[src/rtl/ps2_scancode_sequencer_if.sv]
// Handshake bundle between the PS/2 byte receiver, the scan-code sequencer
// and the downstream event consumer.
interface ps2_scancode_sequencer_if;
  logic [7:0] rx_data;
  logic       rx_done;
  logic       out_rd;
  logic       out_valid;
  logic [7:0] out_code;
  logic       out_ext;
  logic       out_brk;
  logic       fifo_full;
  logic       err_seq;
  logic       err_to;
  logic       err_ovf;

  // master: byte source and event consumer; slave: the sequencer itself
  modport master (
    output rx_data, rx_done, out_rd,
    input  out_valid, out_code, out_ext, out_brk, fifo_full,
    input  err_seq, err_to, err_ovf
  );

  modport slave (
    input  rx_data, rx_done, out_rd,
    output out_valid, out_code, out_ext, out_brk, fifo_full,
    output err_seq, err_to, err_ovf
  );
endinterface

[src/rtl/ps2_scancode_sequencer.sv]
// Folds E0/F0-prefixed PS/2 byte sequences into {code, ext, brk} key events,
// buffers them in a small FIFO and flags bad prefix orders, stalls and overflow.
module ps2_scancode_sequencer #(
  parameter int DEPTH       = 4,
  parameter int TIMEOUT_CYC = 1000000,
  parameter int TO_W        = 20
) (
  input  logic                          clk,
  input  logic                          reset,
  ps2_scancode_sequencer_if.slave       bus
);

  localparam int AW = (DEPTH > 1) ? $clog2(DEPTH) : 1;
  localparam logic [7:0] B_EXT   = 8'hE0;
  localparam logic [7:0] B_BRK   = 8'hF0;
  localparam logic [7:0] B_PAUSE = 8'hE1;

  typedef enum logic [1:0] {IDLE, EXT, BRK, EXT_BRK} state_t;

  typedef struct packed {
    logic [7:0] code;
    logic       ext;
    logic       brk;
  } event_t;

  state_t          state, state_nx;
  logic [TO_W-1:0] to_cnt;
  logic            to_hit;
  logic            push_req;
  event_t          push_ev;
  logic            seq_err, to_err;

  event_t          mem [DEPTH];
  logic [AW-1:0]   wr_ptr, rd_ptr;
  logic [AW:0]     count;
  logic            full, empty, pop, push_ok, ovf;

  assign to_hit = (state != IDLE) && (to_cnt == TO_W'(TIMEOUT_CYC - 1));

  always_ff @(posedge clk or posedge reset) begin
    if (reset) state <= IDLE;
    else       state <= state_nx;
  end

  // NOTE: every output of this combinational block gets a default first, so no
  // path through the case statement can leave a signal unassigned and infer a latch.
  always_comb begin
    state_nx = state;
    push_req = 1'b0;
    push_ev  = '{code: bus.rx_data, ext: 1'b0, brk: 1'b0};
    seq_err  = 1'b0;
    to_err   = 1'b0;
    if (bus.rx_done) begin
      if (bus.rx_data == B_PAUSE) begin
        seq_err  = 1'b1;
        state_nx = IDLE;
      end else begin
        unique case (state)
          IDLE: begin
            if (bus.rx_data == B_EXT)      state_nx = EXT;
            else if (bus.rx_data == B_BRK) state_nx = BRK;
            else                           push_req = 1'b1;
          end
          EXT: begin
            if (bus.rx_data == B_BRK)      state_nx = EXT_BRK;
            else if (bus.rx_data == B_EXT) seq_err  = 1'b1;
            else begin
              push_req    = 1'b1;
              push_ev.ext = 1'b1;
              state_nx    = IDLE;
            end
          end
          BRK: begin
            // a duplicated F0 is tolerated; E0 restarts as an extended sequence
            if (bus.rx_data == B_EXT) begin
              seq_err  = 1'b1;
              state_nx = EXT;
            end else if (bus.rx_data != B_BRK) begin
              push_req    = 1'b1;
              push_ev.brk = 1'b1;
              state_nx    = IDLE;
            end
          end
          EXT_BRK: begin
            if (bus.rx_data == B_EXT || bus.rx_data == B_BRK) begin
              seq_err = 1'b1;
            end else begin
              push_req    = 1'b1;
              push_ev.ext = 1'b1;
              push_ev.brk = 1'b1;
            end
            state_nx = IDLE;
          end
          default: state_nx = IDLE;
        endcase
      end
    end else if (to_hit) begin
      to_err   = 1'b1;
      state_nx = IDLE;
    end
  end

  // NOTE: sequential state uses non-blocking assignments so every register
  // samples pre-edge values regardless of statement order.
  always_ff @(posedge clk or posedge reset) begin
    if (reset)                                   to_cnt <= '0;
    else if (bus.rx_done || state == IDLE || to_hit) to_cnt <= '0;
    else                                         to_cnt <= to_cnt + 1'b1;
  end

  assign full    = (count == (AW+1)'(DEPTH));
  assign empty   = (count == '0);
  assign pop     = bus.out_rd && !empty;
  assign push_ok = push_req && (!full || pop);
  assign ovf     = push_req && full && !pop;

  // NOTE: the event storage has no reset; validity is tracked by count, and
  // the head fields are masked while the FIFO is empty.
  always_ff @(posedge clk) begin
    if (push_ok) mem[wr_ptr] <= push_ev;
  end

  always_ff @(posedge clk or posedge reset) begin
    if (reset) begin
      wr_ptr <= '0;
      rd_ptr <= '0;
      count  <= '0;
    end else begin
      if (push_ok) wr_ptr <= (wr_ptr == AW'(DEPTH - 1)) ? '0 : wr_ptr + 1'b1;
      if (pop)     rd_ptr <= (rd_ptr == AW'(DEPTH - 1)) ? '0 : rd_ptr + 1'b1;
      if (push_ok && !pop)      count <= count + 1'b1;
      else if (pop && !push_ok) count <= count - 1'b1;
    end
  end

  always_ff @(posedge clk or posedge reset) begin
    if (reset) begin
      bus.err_seq <= 1'b0;
      bus.err_to  <= 1'b0;
      bus.err_ovf <= 1'b0;
    end else begin
      bus.err_seq <= seq_err;
      bus.err_to  <= to_err;
      bus.err_ovf <= ovf;
    end
  end

  event_t head;
  assign head          = empty ? '0 : mem[rd_ptr];
  assign bus.out_valid = !empty;
  assign bus.out_code  = head.code;
  assign bus.out_ext   = head.ext;
  assign bus.out_brk   = head.brk;
  assign bus.fifo_full = full;

endmodule

[src/flat_wrapper.sv]
// flat-port wrapper written by rule: the top's interface ports become plain ports
module ps2_scancode_sequencer_flat 
#(
  parameter int DEPTH       = 4,
  parameter int TIMEOUT_CYC = 1000000,
  parameter int TO_W        = 20
)
  (clk, reset, bus_rx_data, bus_rx_done, bus_out_rd, bus_out_valid, bus_out_code, bus_out_ext, bus_out_brk, bus_fifo_full, bus_err_seq, bus_err_to, bus_err_ovf);
  ps2_scancode_sequencer_if bus_i ();
  input  logic clk;
  input  logic reset;
  input wire logic [$bits(bus_i.rx_data)-1:0] bus_rx_data;
  input wire logic [$bits(bus_i.rx_done)-1:0] bus_rx_done;
  input wire logic [$bits(bus_i.out_rd)-1:0] bus_out_rd;
  output wire logic [$bits(bus_i.out_valid)-1:0] bus_out_valid;
  output wire logic [$bits(bus_i.out_code)-1:0] bus_out_code;
  output wire logic [$bits(bus_i.out_ext)-1:0] bus_out_ext;
  output wire logic [$bits(bus_i.out_brk)-1:0] bus_out_brk;
  output wire logic [$bits(bus_i.fifo_full)-1:0] bus_fifo_full;
  output wire logic [$bits(bus_i.err_seq)-1:0] bus_err_seq;
  output wire logic [$bits(bus_i.err_to)-1:0] bus_err_to;
  output wire logic [$bits(bus_i.err_ovf)-1:0] bus_err_ovf;
  assign bus_i.rx_data = bus_rx_data;
  assign bus_i.rx_done = bus_rx_done;
  assign bus_i.out_rd = bus_out_rd;
  assign bus_out_valid = bus_i.out_valid;
  assign bus_out_code = bus_i.out_code;
  assign bus_out_ext = bus_i.out_ext;
  assign bus_out_brk = bus_i.out_brk;
  assign bus_fifo_full = bus_i.fifo_full;
  assign bus_err_seq = bus_i.err_seq;
  assign bus_err_to = bus_i.err_to;
  assign bus_err_ovf = bus_i.err_ovf;
  ps2_scancode_sequencer #(.DEPTH(DEPTH), .TIMEOUT_CYC(TIMEOUT_CYC), .TO_W(TO_W)) u_core (.clk(clk), .reset(reset), .bus(bus_i));
endmodule
[config.mk]
export PLATFORM = ihp-sg13g2
export DESIGN_NAME = ps2_scancode_sequencer_flat
export DESIGN_NICKNAME = d
export VERILOG_FILES = /design/src/rtl/ps2_scancode_sequencer_if.sv /design/src/rtl/ps2_scancode_sequencer.sv /design/src/flat_wrapper.sv
export SDC_FILE = /design/constraint.sdc
export NUM_CORES = 1
export LEC_CHECK = 0
export BUFFER_PORTS_ARGS = -buffer_cell sg13g2_buf_2
export CAP_MARGIN = 20
export CORE_ASPECT_RATIO = 0.75
export CORE_MARGIN = 25
export CORE_UTILIZATION = 60
export CTS_CLUSTER_DIAMETER = 60
export DETAILED_ROUTE_END_ITERATION = 8
export PLACE_DENSITY = 0.79
export SLEW_MARGIN = 20
export SYNTH_ARGS = -nofsm -noshare
export SYNTH_HDL_FRONTEND = slang
export SYNTH_SLANG_ARGS = --single-unit
[constraint.sdc]
create_clock -name clk -period 1.99 [get_ports clk]
set_clock_uncertainty 0.05 [all_clocks]
set_input_delay 0.199 -clock clk [delete_from_list [all_inputs] [get_ports clk]]
set_output_delay 0.199 -clock clk [all_outputs]
set_load 0.02 [all_outputs]
==> impl_metrics.env, run 1 <==
export IMPL_vias=2294
export IMPL_detail_route_wl_per_cell_um=25.7
export IMPL_setup_total_negative_slack_ns=0
export IMPL_drv_fanout=1
export IMPL_final_period_minus_worst_setup_slack_ns=1.64
export IMPL_worstPathMaxFanout=8
export IMPL_worst_setup_path_start_kind="register"
export IMPL_relSlewSlack_pct=88.2
export IMPL_grt_start_max_net_pins=17
export IMPL_floorplan_die_height_um=139
export IMPL_reg2reg_setup_slack_ns=0.47
export IMPL_io_pins=27
export IMPL_area_delta_synth_final_pct=15.7
export IMPL_post_synthesis_sequential_element_count=72
export IMPL_crit_reg2reg_launch="u_core.count[1]"
export IMPL_detail_route_antenna_nets=0
export IMPL_cts_htree_levels=4
export IMPL_seqPwrFrac_pct=54.8
export IMPL_syn_avg_cell_area_um2=21.8
export IMPL_grt_setup_unrepaired="no"
export IMPL_port_buffer_count=26
export IMPL_report_final_hold_viol_count=0
export IMPL_p_sw_share_pct=21.7
export IMPL_cts_tree="built"
export IMPL_drt_drc_violations_left=0
export IMPL_antenna_found_initial=0
export IMPL_timing_hold_worst_path_depth=2
export IMPL_root_buffer="sg13g2_buf_4"
export IMPL_num_rows=23
export IMPL_core_area_mm2=0.0102
export IMPL_total_leakage_power_nw=230
export IMPL_worst_setup_hold_path_clk_slew_ns=0.03
export IMPL_floorplan_initialDensity_pct=61.4
export IMPL_overflow_after_grt=0
export IMPL_maximum_capacitance_violations=0
export IMPL_critPathRequiredTime_ns=1.74
export IMPL_irDropWorstVdd_v=0.00907
export IMPL_numCtsBuffers=17
export IMPL_post_synth_inst_count=288
export IMPL_timing_final_setup_violations=0
export IMPL_worstSkewPairLatency_ns=0.33
export IMPL_worst_path_max_delay_cell="sg13g2_dfrbpq_1"
export IMPL_worst_ep_arrival_time_ns=1.39
export IMPL_run_status="finished, violations left"
export IMPL_worstHoldStart="bus_rx_data[5]"
export IMPL_die_area_mm2=0.0233
export IMPL_final_max_slew_violation_count=0
export IMPL_synth_seq_area_share_pct=56.2
export IMPL_finalWeightedCongestion=0.484
export IMPL_fp_dieW_um=168
export IMPL_end_kind="primary output"
export IMPL_netlist_area_mm2=0.00628
export IMPL_p_per_area_mw_per_mm2=674
export IMPL_violated_checks="fanout limit"
export IMPL_rr_worst_depth=6
export IMPL_gr_usage_all_layers_pct=6.05
export IMPL_first_global_vias=2476
export IMPL_timing_rr_end="u_core.mem[3][5]"
export IMPL_routed_wl_mm=9.94
export IMPL_dp_final_hpwl_mm=7.59
export IMPL_power_share_clock_pct=20.4
export IMPL_crit_top_cell="sg13g2_buf_2"
export IMPL_number_of_sinks_handled_by_clock_tree_synthesis=72
export IMPL_postLayoutCoreUtil_pct=71.1
export IMPL_worstMarginPinSlew_ns=0.296
export IMPL_distinct_cell_type_count_after_synthesis=32
export IMPL_endpoint_of_the_worst_hold_timing_path="u_core.mem[2][7]"
export IMPL_achievable_frequency_mhz=612
export IMPL_cts_setup_buffers=0
export IMPL_drive_gt1_share_pct=13.0
export IMPL_worst_path_largest_cell_delay_ns=0.30
export IMPL_design_final_nets=392
export IMPL_cell_internal_pwr_mw=3.84
export IMPL_hp_class="in -> reg"
export IMPL_grt_pass1_wl_mm=15.9
export IMPL_finalCritPeriodShare_pct=82.2
export IMPL_num_tap_cells=0
export IMPL_detail_route_vias_per_cell=5.94
export IMPL_antenna_cells_inserted=0
export IMPL_count_of_yosys_warnings_during_synthesis=1
export IMPL_drt_first_pass_iters=4
export IMPL_drt_initial_drc_count=114
export IMPL_crit_chain="buf_2 -> mux4_1 -> nor2b_1 -> buf_2"
export IMPL_combPwrFrac_pct=24.8
export IMPL_clk_path_buf_depth=2
export IMPL_netSwitchingPower_mw=1.06
export IMPL_critical_path_class="reg -> out"
-- cell type report --
cell class	instances	area, um2
clock inverters	8	43.5
clock buffers	17	392
fillers	451	2960
repair buffers	46	401
flip-flops and latches	72	3530
tie cells	40	290
multi-input cells	195	2570
inverters	8	43.5
-- layer usage --
metal | share of wire [%] | wire [um] | GRT usage [%]
Metal5 | 0.18 | 18 | 0
Metal4 | 2.1 | 211 | 0
Metal3 | 46 | 4520 | 10.2
Metal2 | 52 | 5180 | 14.4
-- power by group through the flow --
stage | sequential [mW] | clock, mW | combinational [mW]
global route | 2.72 | 1.07 | 1.32
CTS | 2.69 | 1.01 | 1.23
finish | 2.68 | 0.998 | 1.21
global placement | 2.69 | 0 | 1.19
detailed placement | 2.71 | 0 | 1.23
floorplan | 2.62 | 0 | 0.958
-- stage by stage --
step	power (mW)	hold slack, ns	setup WS [ns]	std cells	cell area [um2]
final	4.90	0.0403	0.355	386	7270
after global routing	5.11	0.0260	0.265	386	7270
after CTS	4.93	0.0337	0.352	386	7270
after detailed placement	3.93	0.260	0.469	360	6810
after global placement	3.88	0.253	0.522	360	6810
after floorplan	3.58	0.229	0.713	327	6560
-- worst max-delay path: cells and delay by family (launching register included) --
| family | cells | cell delay [ns] |
|---|---|---|
| buf+inv | 2 | 0.39 |
| flops | 1 | 0.30 |
| mux | 1 | 0.28 |
| simple gates | 1 | 0.09 |
-- cells by family after synthesis --
family	Yosys count	share of synthesized area, %
AO/OA/AOI/OAI	16	2.77
XOR/XNOR	23	5.31
buffers and inverters	20	2.83
flip-flops	72	56.2
multiplexers	50	17.6
other	1	0.116
AND/OR/NAND/NOR	106	15.2
-- synth_stat cells (all sizes together) --
master	number	area share, %
nor2b	12	1.7
xor2	14	3.2
mux2	40	12
o21ai	5	0.72
nand4	8	1.4
xnor2	9	2.1
and2	10	1.4
a221oi	3	0.69
nor3	3	0.66
nand3b	4	0.81
nor2	34	3.9
buf	12	2.1
or2	1	0.14
dfrbpq	72	56
a22oi	1	0.17
tiehi	1	0.12
and3	5	1.0
nor4	3	0.69
nand3	6	0.87
a21o	3	0.61
a21oi	4	0.58
nand2b	1	0.14
inv	8	0.69
mux4	10	6.1
nand2	18	2.1
and4	1	0.23
-- state kept, by name, indices dropped and copies added (netlist names) --
register,cells
u_core.bus.err_ovf,1
u_core.bus.err_to,1
u_core.rd_ptr,2
u_core.count,3
u_core.wr_ptr,2
u_core.state,2
u_core.to_cnt,20
u_core.bus.err_seq,1
u_core.mem,40
-- worst max path at each step --
stage,from,end
finish,u_core.rd_ptr[0],bus_out_ext
global route,u_core.rd_ptr[0],bus_out_code[2]
CTS,u_core.rd_ptr[0],bus_out_ext
detailed placement,u_core.count[1],u_core.mem[3][5]
global placement,u_core.count[1],u_core.mem[0][7]
floorplan,u_core.to_cnt[0],u_core.to_cnt[16]
-- cell usage in the layout (no fill, tap or decap), types with 14 or more instances in the layout --
cell type        count
sg13g2_inv_1        16
sg13g2_buf_8        16
sg13g2_dfrbpq_1     72
sg13g2_xor2_1       14
sg13g2_buf_1        16
sg13g2_nor2_1       34
sg13g2_tiehi        40
sg13g2_nand2_1      17
sg13g2_mux2_1       40
sg13g2_buf_2        28
-- what timing repair did --
action                    4_1_cts  5_1_grt
hold endpoints to repair        1        0
gates resized for setup         0        0
hold buffers                    1        0
No activity file was read; power rests on OpenSTA's default activity.
==> inputs of run 2 (changes only) <==
Settings changed: CORE_UTILIZATION 60 to 53, PLACE_DENSITY 0.79 to 0.73.
Clock period 1.99 ns to 1.4 ns, I/O delays scaled along.
==> run 2 against run 1 <==
Net effect:
- the flow still finishes with violations (fanout limit)
- worst hold slack gained 0.024 ns
- wire length grew 1.1%
- via count grew 1.2%
- die area grew 8.8%
- sequential share of layout area shrank 1.6 points
- critical endpoint is now u_core.mem[2][8]
- register-to-register slack lost 0.34 ns
- sequential power grew 42%
==> impl_metrics.env, run 2 (synthesis gave the netlist of run 1 again) <==
export IMPL_grt_pass1_wl_mm=16.0
export IMPL_port_buffer_count=26
export IMPL_final_max_slew_violation_count=0
export IMPL_worstMarginPinSlew_ns=0.259
export IMPL_achievable_frequency_mhz=742
export IMPL_antenna_found_initial=0
export IMPL_core_area_mm2=0.0113
export IMPL_violated_checks="fanout limit"
export IMPL_floorplan_die_height_um=144
export IMPL_worst_setup_hold_path_clk_slew_ns=0.03
export IMPL_report_final_hold_viol_count=0
export IMPL_drt_initial_drc_count=109
export IMPL_timing_final_setup_violations=0
export IMPL_finalWeightedCongestion=0.483
export IMPL_cts_htree_levels=4
export IMPL_detail_route_vias_per_cell=5.75
export IMPL_finalCritPeriodShare_pct=96.2
export IMPL_design_final_nets=410
export IMPL_end_kind="register"
export IMPL_final_common_cell="sg13g2_dfrbpq_1"
export IMPL_setup_total_negative_slack_ns=0
export IMPL_num_rows=24
export IMPL_hp_class="in -> reg"
export IMPL_final_period_minus_worst_setup_slack_ns=1.35
export IMPL_drive_gt1_share_pct=15.1
export IMPL_total_leakage_power_nw=286
export IMPL_drt_first_pass_iters=4
export IMPL_placed_cells=369
export IMPL_fp_dieW_um=176
export IMPL_die_area_mm2=0.0254
export IMPL_fillers=523
export IMPL_clk_path_buf_depth=2
export IMPL_numCtsBuffers=17
export IMPL_worstPathMaxFanout=6
export IMPL_crit_reg2reg_launch="u_core.to_cnt[6]"
export IMPL_detail_route_antenna_nets=0
export IMPL_grt_setup_unrepaired="no"
export IMPL_antenna_cells_inserted=0
export IMPL_drt_drc_violations_left=0
export IMPL_critPathRequiredTime_ns=1.56
export IMPL_maximum_capacitance_violations=0
export IMPL_io_pins=27
export IMPL_number_of_sinks_handled_by_clock_tree_synthesis=72
export IMPL_critical_path_startpoint="bus_rx_data[1]"
export IMPL_area_delta_synth_final_pct=19.8
export IMPL_layout_common_cells="sg13g2_dfrbpq_1 (70), sg13g2_mux2_1 (40), sg13g2_tiehi (40)"
export IMPL_p_per_area_mw_per_mm2=944
export IMPL_irDropWorstVdd_v=0.00842
export IMPL_drv_fanout=1
export IMPL_cts_tree="built"
export IMPL_grt_start_max_net_pins=17
export IMPL_vias=2321
export IMPL_routed_wl_mm=10.0
export IMPL_largest_register_ff_count=40
export IMPL_largest_register="u_core.mem"
export IMPL_dp_final_hpwl_mm=7.32
export IMPL_detail_route_wl_per_cell_um=24.9
export IMPL_relSlewSlack_pct=89.7
export IMPL_gr_usage_all_layers_pct=5.60
export IMPL_floorplan_initialDensity_pct=55.5
export IMPL_num_tap_cells=0
export IMPL_first_global_vias=2501
export IMPL_worstHoldStart="bus_out_rd"
export IMPL_overflow_after_grt=0
export IMPL_run_status="finished, violations left"
export IMPL_critical_path_class="in -> reg"
export IMPL_worstSkewPairLatency_ns=0.33
export IMPL_root_buffer="sg13g2_buf_4"
export IMPL_worst_setup_path_start_kind="input port"
export IMPL_biggestRegsByFlops="u_core.mem x40, u_core.to_cnt x20, u_core.count x3"
export IMPL_worst_ep_arrival_time_ns=1.51
export IMPL_final_cell_count_no_fill=404
[run 2: cell types whose count changed in the layout (fill, tap and decap cells not counted), sizes merged]
cell and delta:
buf +12, dlygate4sd3 +6
[run 2: critical path, cell delays in order]
cell and delay [ns]:
sg13g2_dlygate4sd3_1 0.37, sg13g2_buf_2 0.10, sg13g2_nor2_1 0.10, sg13g2_nand4_1 0.16, sg13g2_and3_1 0.18, sg13g2_nand3b_1 0.08
sg13g2_buf_1 0.18, sg13g2_mux2_1 0.20
[run 2: timing repair]
action                     CTS  global route
hold buffers                 7             0
setup endpoints to repair    7            29
setup buffers                0             3
gates resized for setup      3             7
hold endpoints to repair    26             0
pin swaps                    0             3
[run 2: area by class of cell]
class	instances	area (um2)	share of cell area, %
sequential	72	3530	46.9
multi-input combinational	195	2580	34.2
timing repair buffer	64	650	8.63
clock buffer	17	392	5.21
tie	40	290	3.86
clock inverter	8	43.5	0.579
inverter	8	43.5	0.579
[run 2: metal layers]
layer / vias to the layer above / track usage, % / wire length [um]
Metal2: 1043 / 12.7 / 5090
Metal1: 1254 / - / -
Metal5: - / 0 / 0
Metal4: 0 / 0 / 73
Metal3: 24 / 9.97 / 4880
[run 2: through the flow]
stage          power [mW]  utilization (%)  setup WS, ns  hold WS [ns]  instance area, um2
2_1_floorplan        5.09                -         0.123         0.221                6560
3_3_place_gp         5.59             61.1        0.0901         0.248                6920
3_5_place_dp         5.62             61.1        0.0454         0.255                6920
4_1_cts              7.11             66.0        0.0157        0.0486                7480
5_1_grt              7.42             66.5       0.00312        0.0501                7530
6_report             7.10             66.5        0.0528        0.0639                7530
[run 2: worst paths after layout]
path / slack (ns) / cells after the start / endpoint
setup / recovery: 0.05 / 8 / u_core.mem[2][8]
hold / removal: 0.06 / 4 / u_core.count[0]
setup reg to reg: 0.13 / 5 / u_core.to_cnt[13]
hold reg to reg: 0.26 / 1 / u_core.to_cnt[0]
max in group asynchronous: 0.90 / 3 / u_core.to_cnt[5]
min in group asynchronous: 0.11 / 2 / u_core.to_cnt[13]
[run 2: where the power goes]
group	switching (mW)	internal [mW]
combinational	0.732	1.11
sequential	0.241	3.56
clock	0.575	0.878
total	1.55	5.56
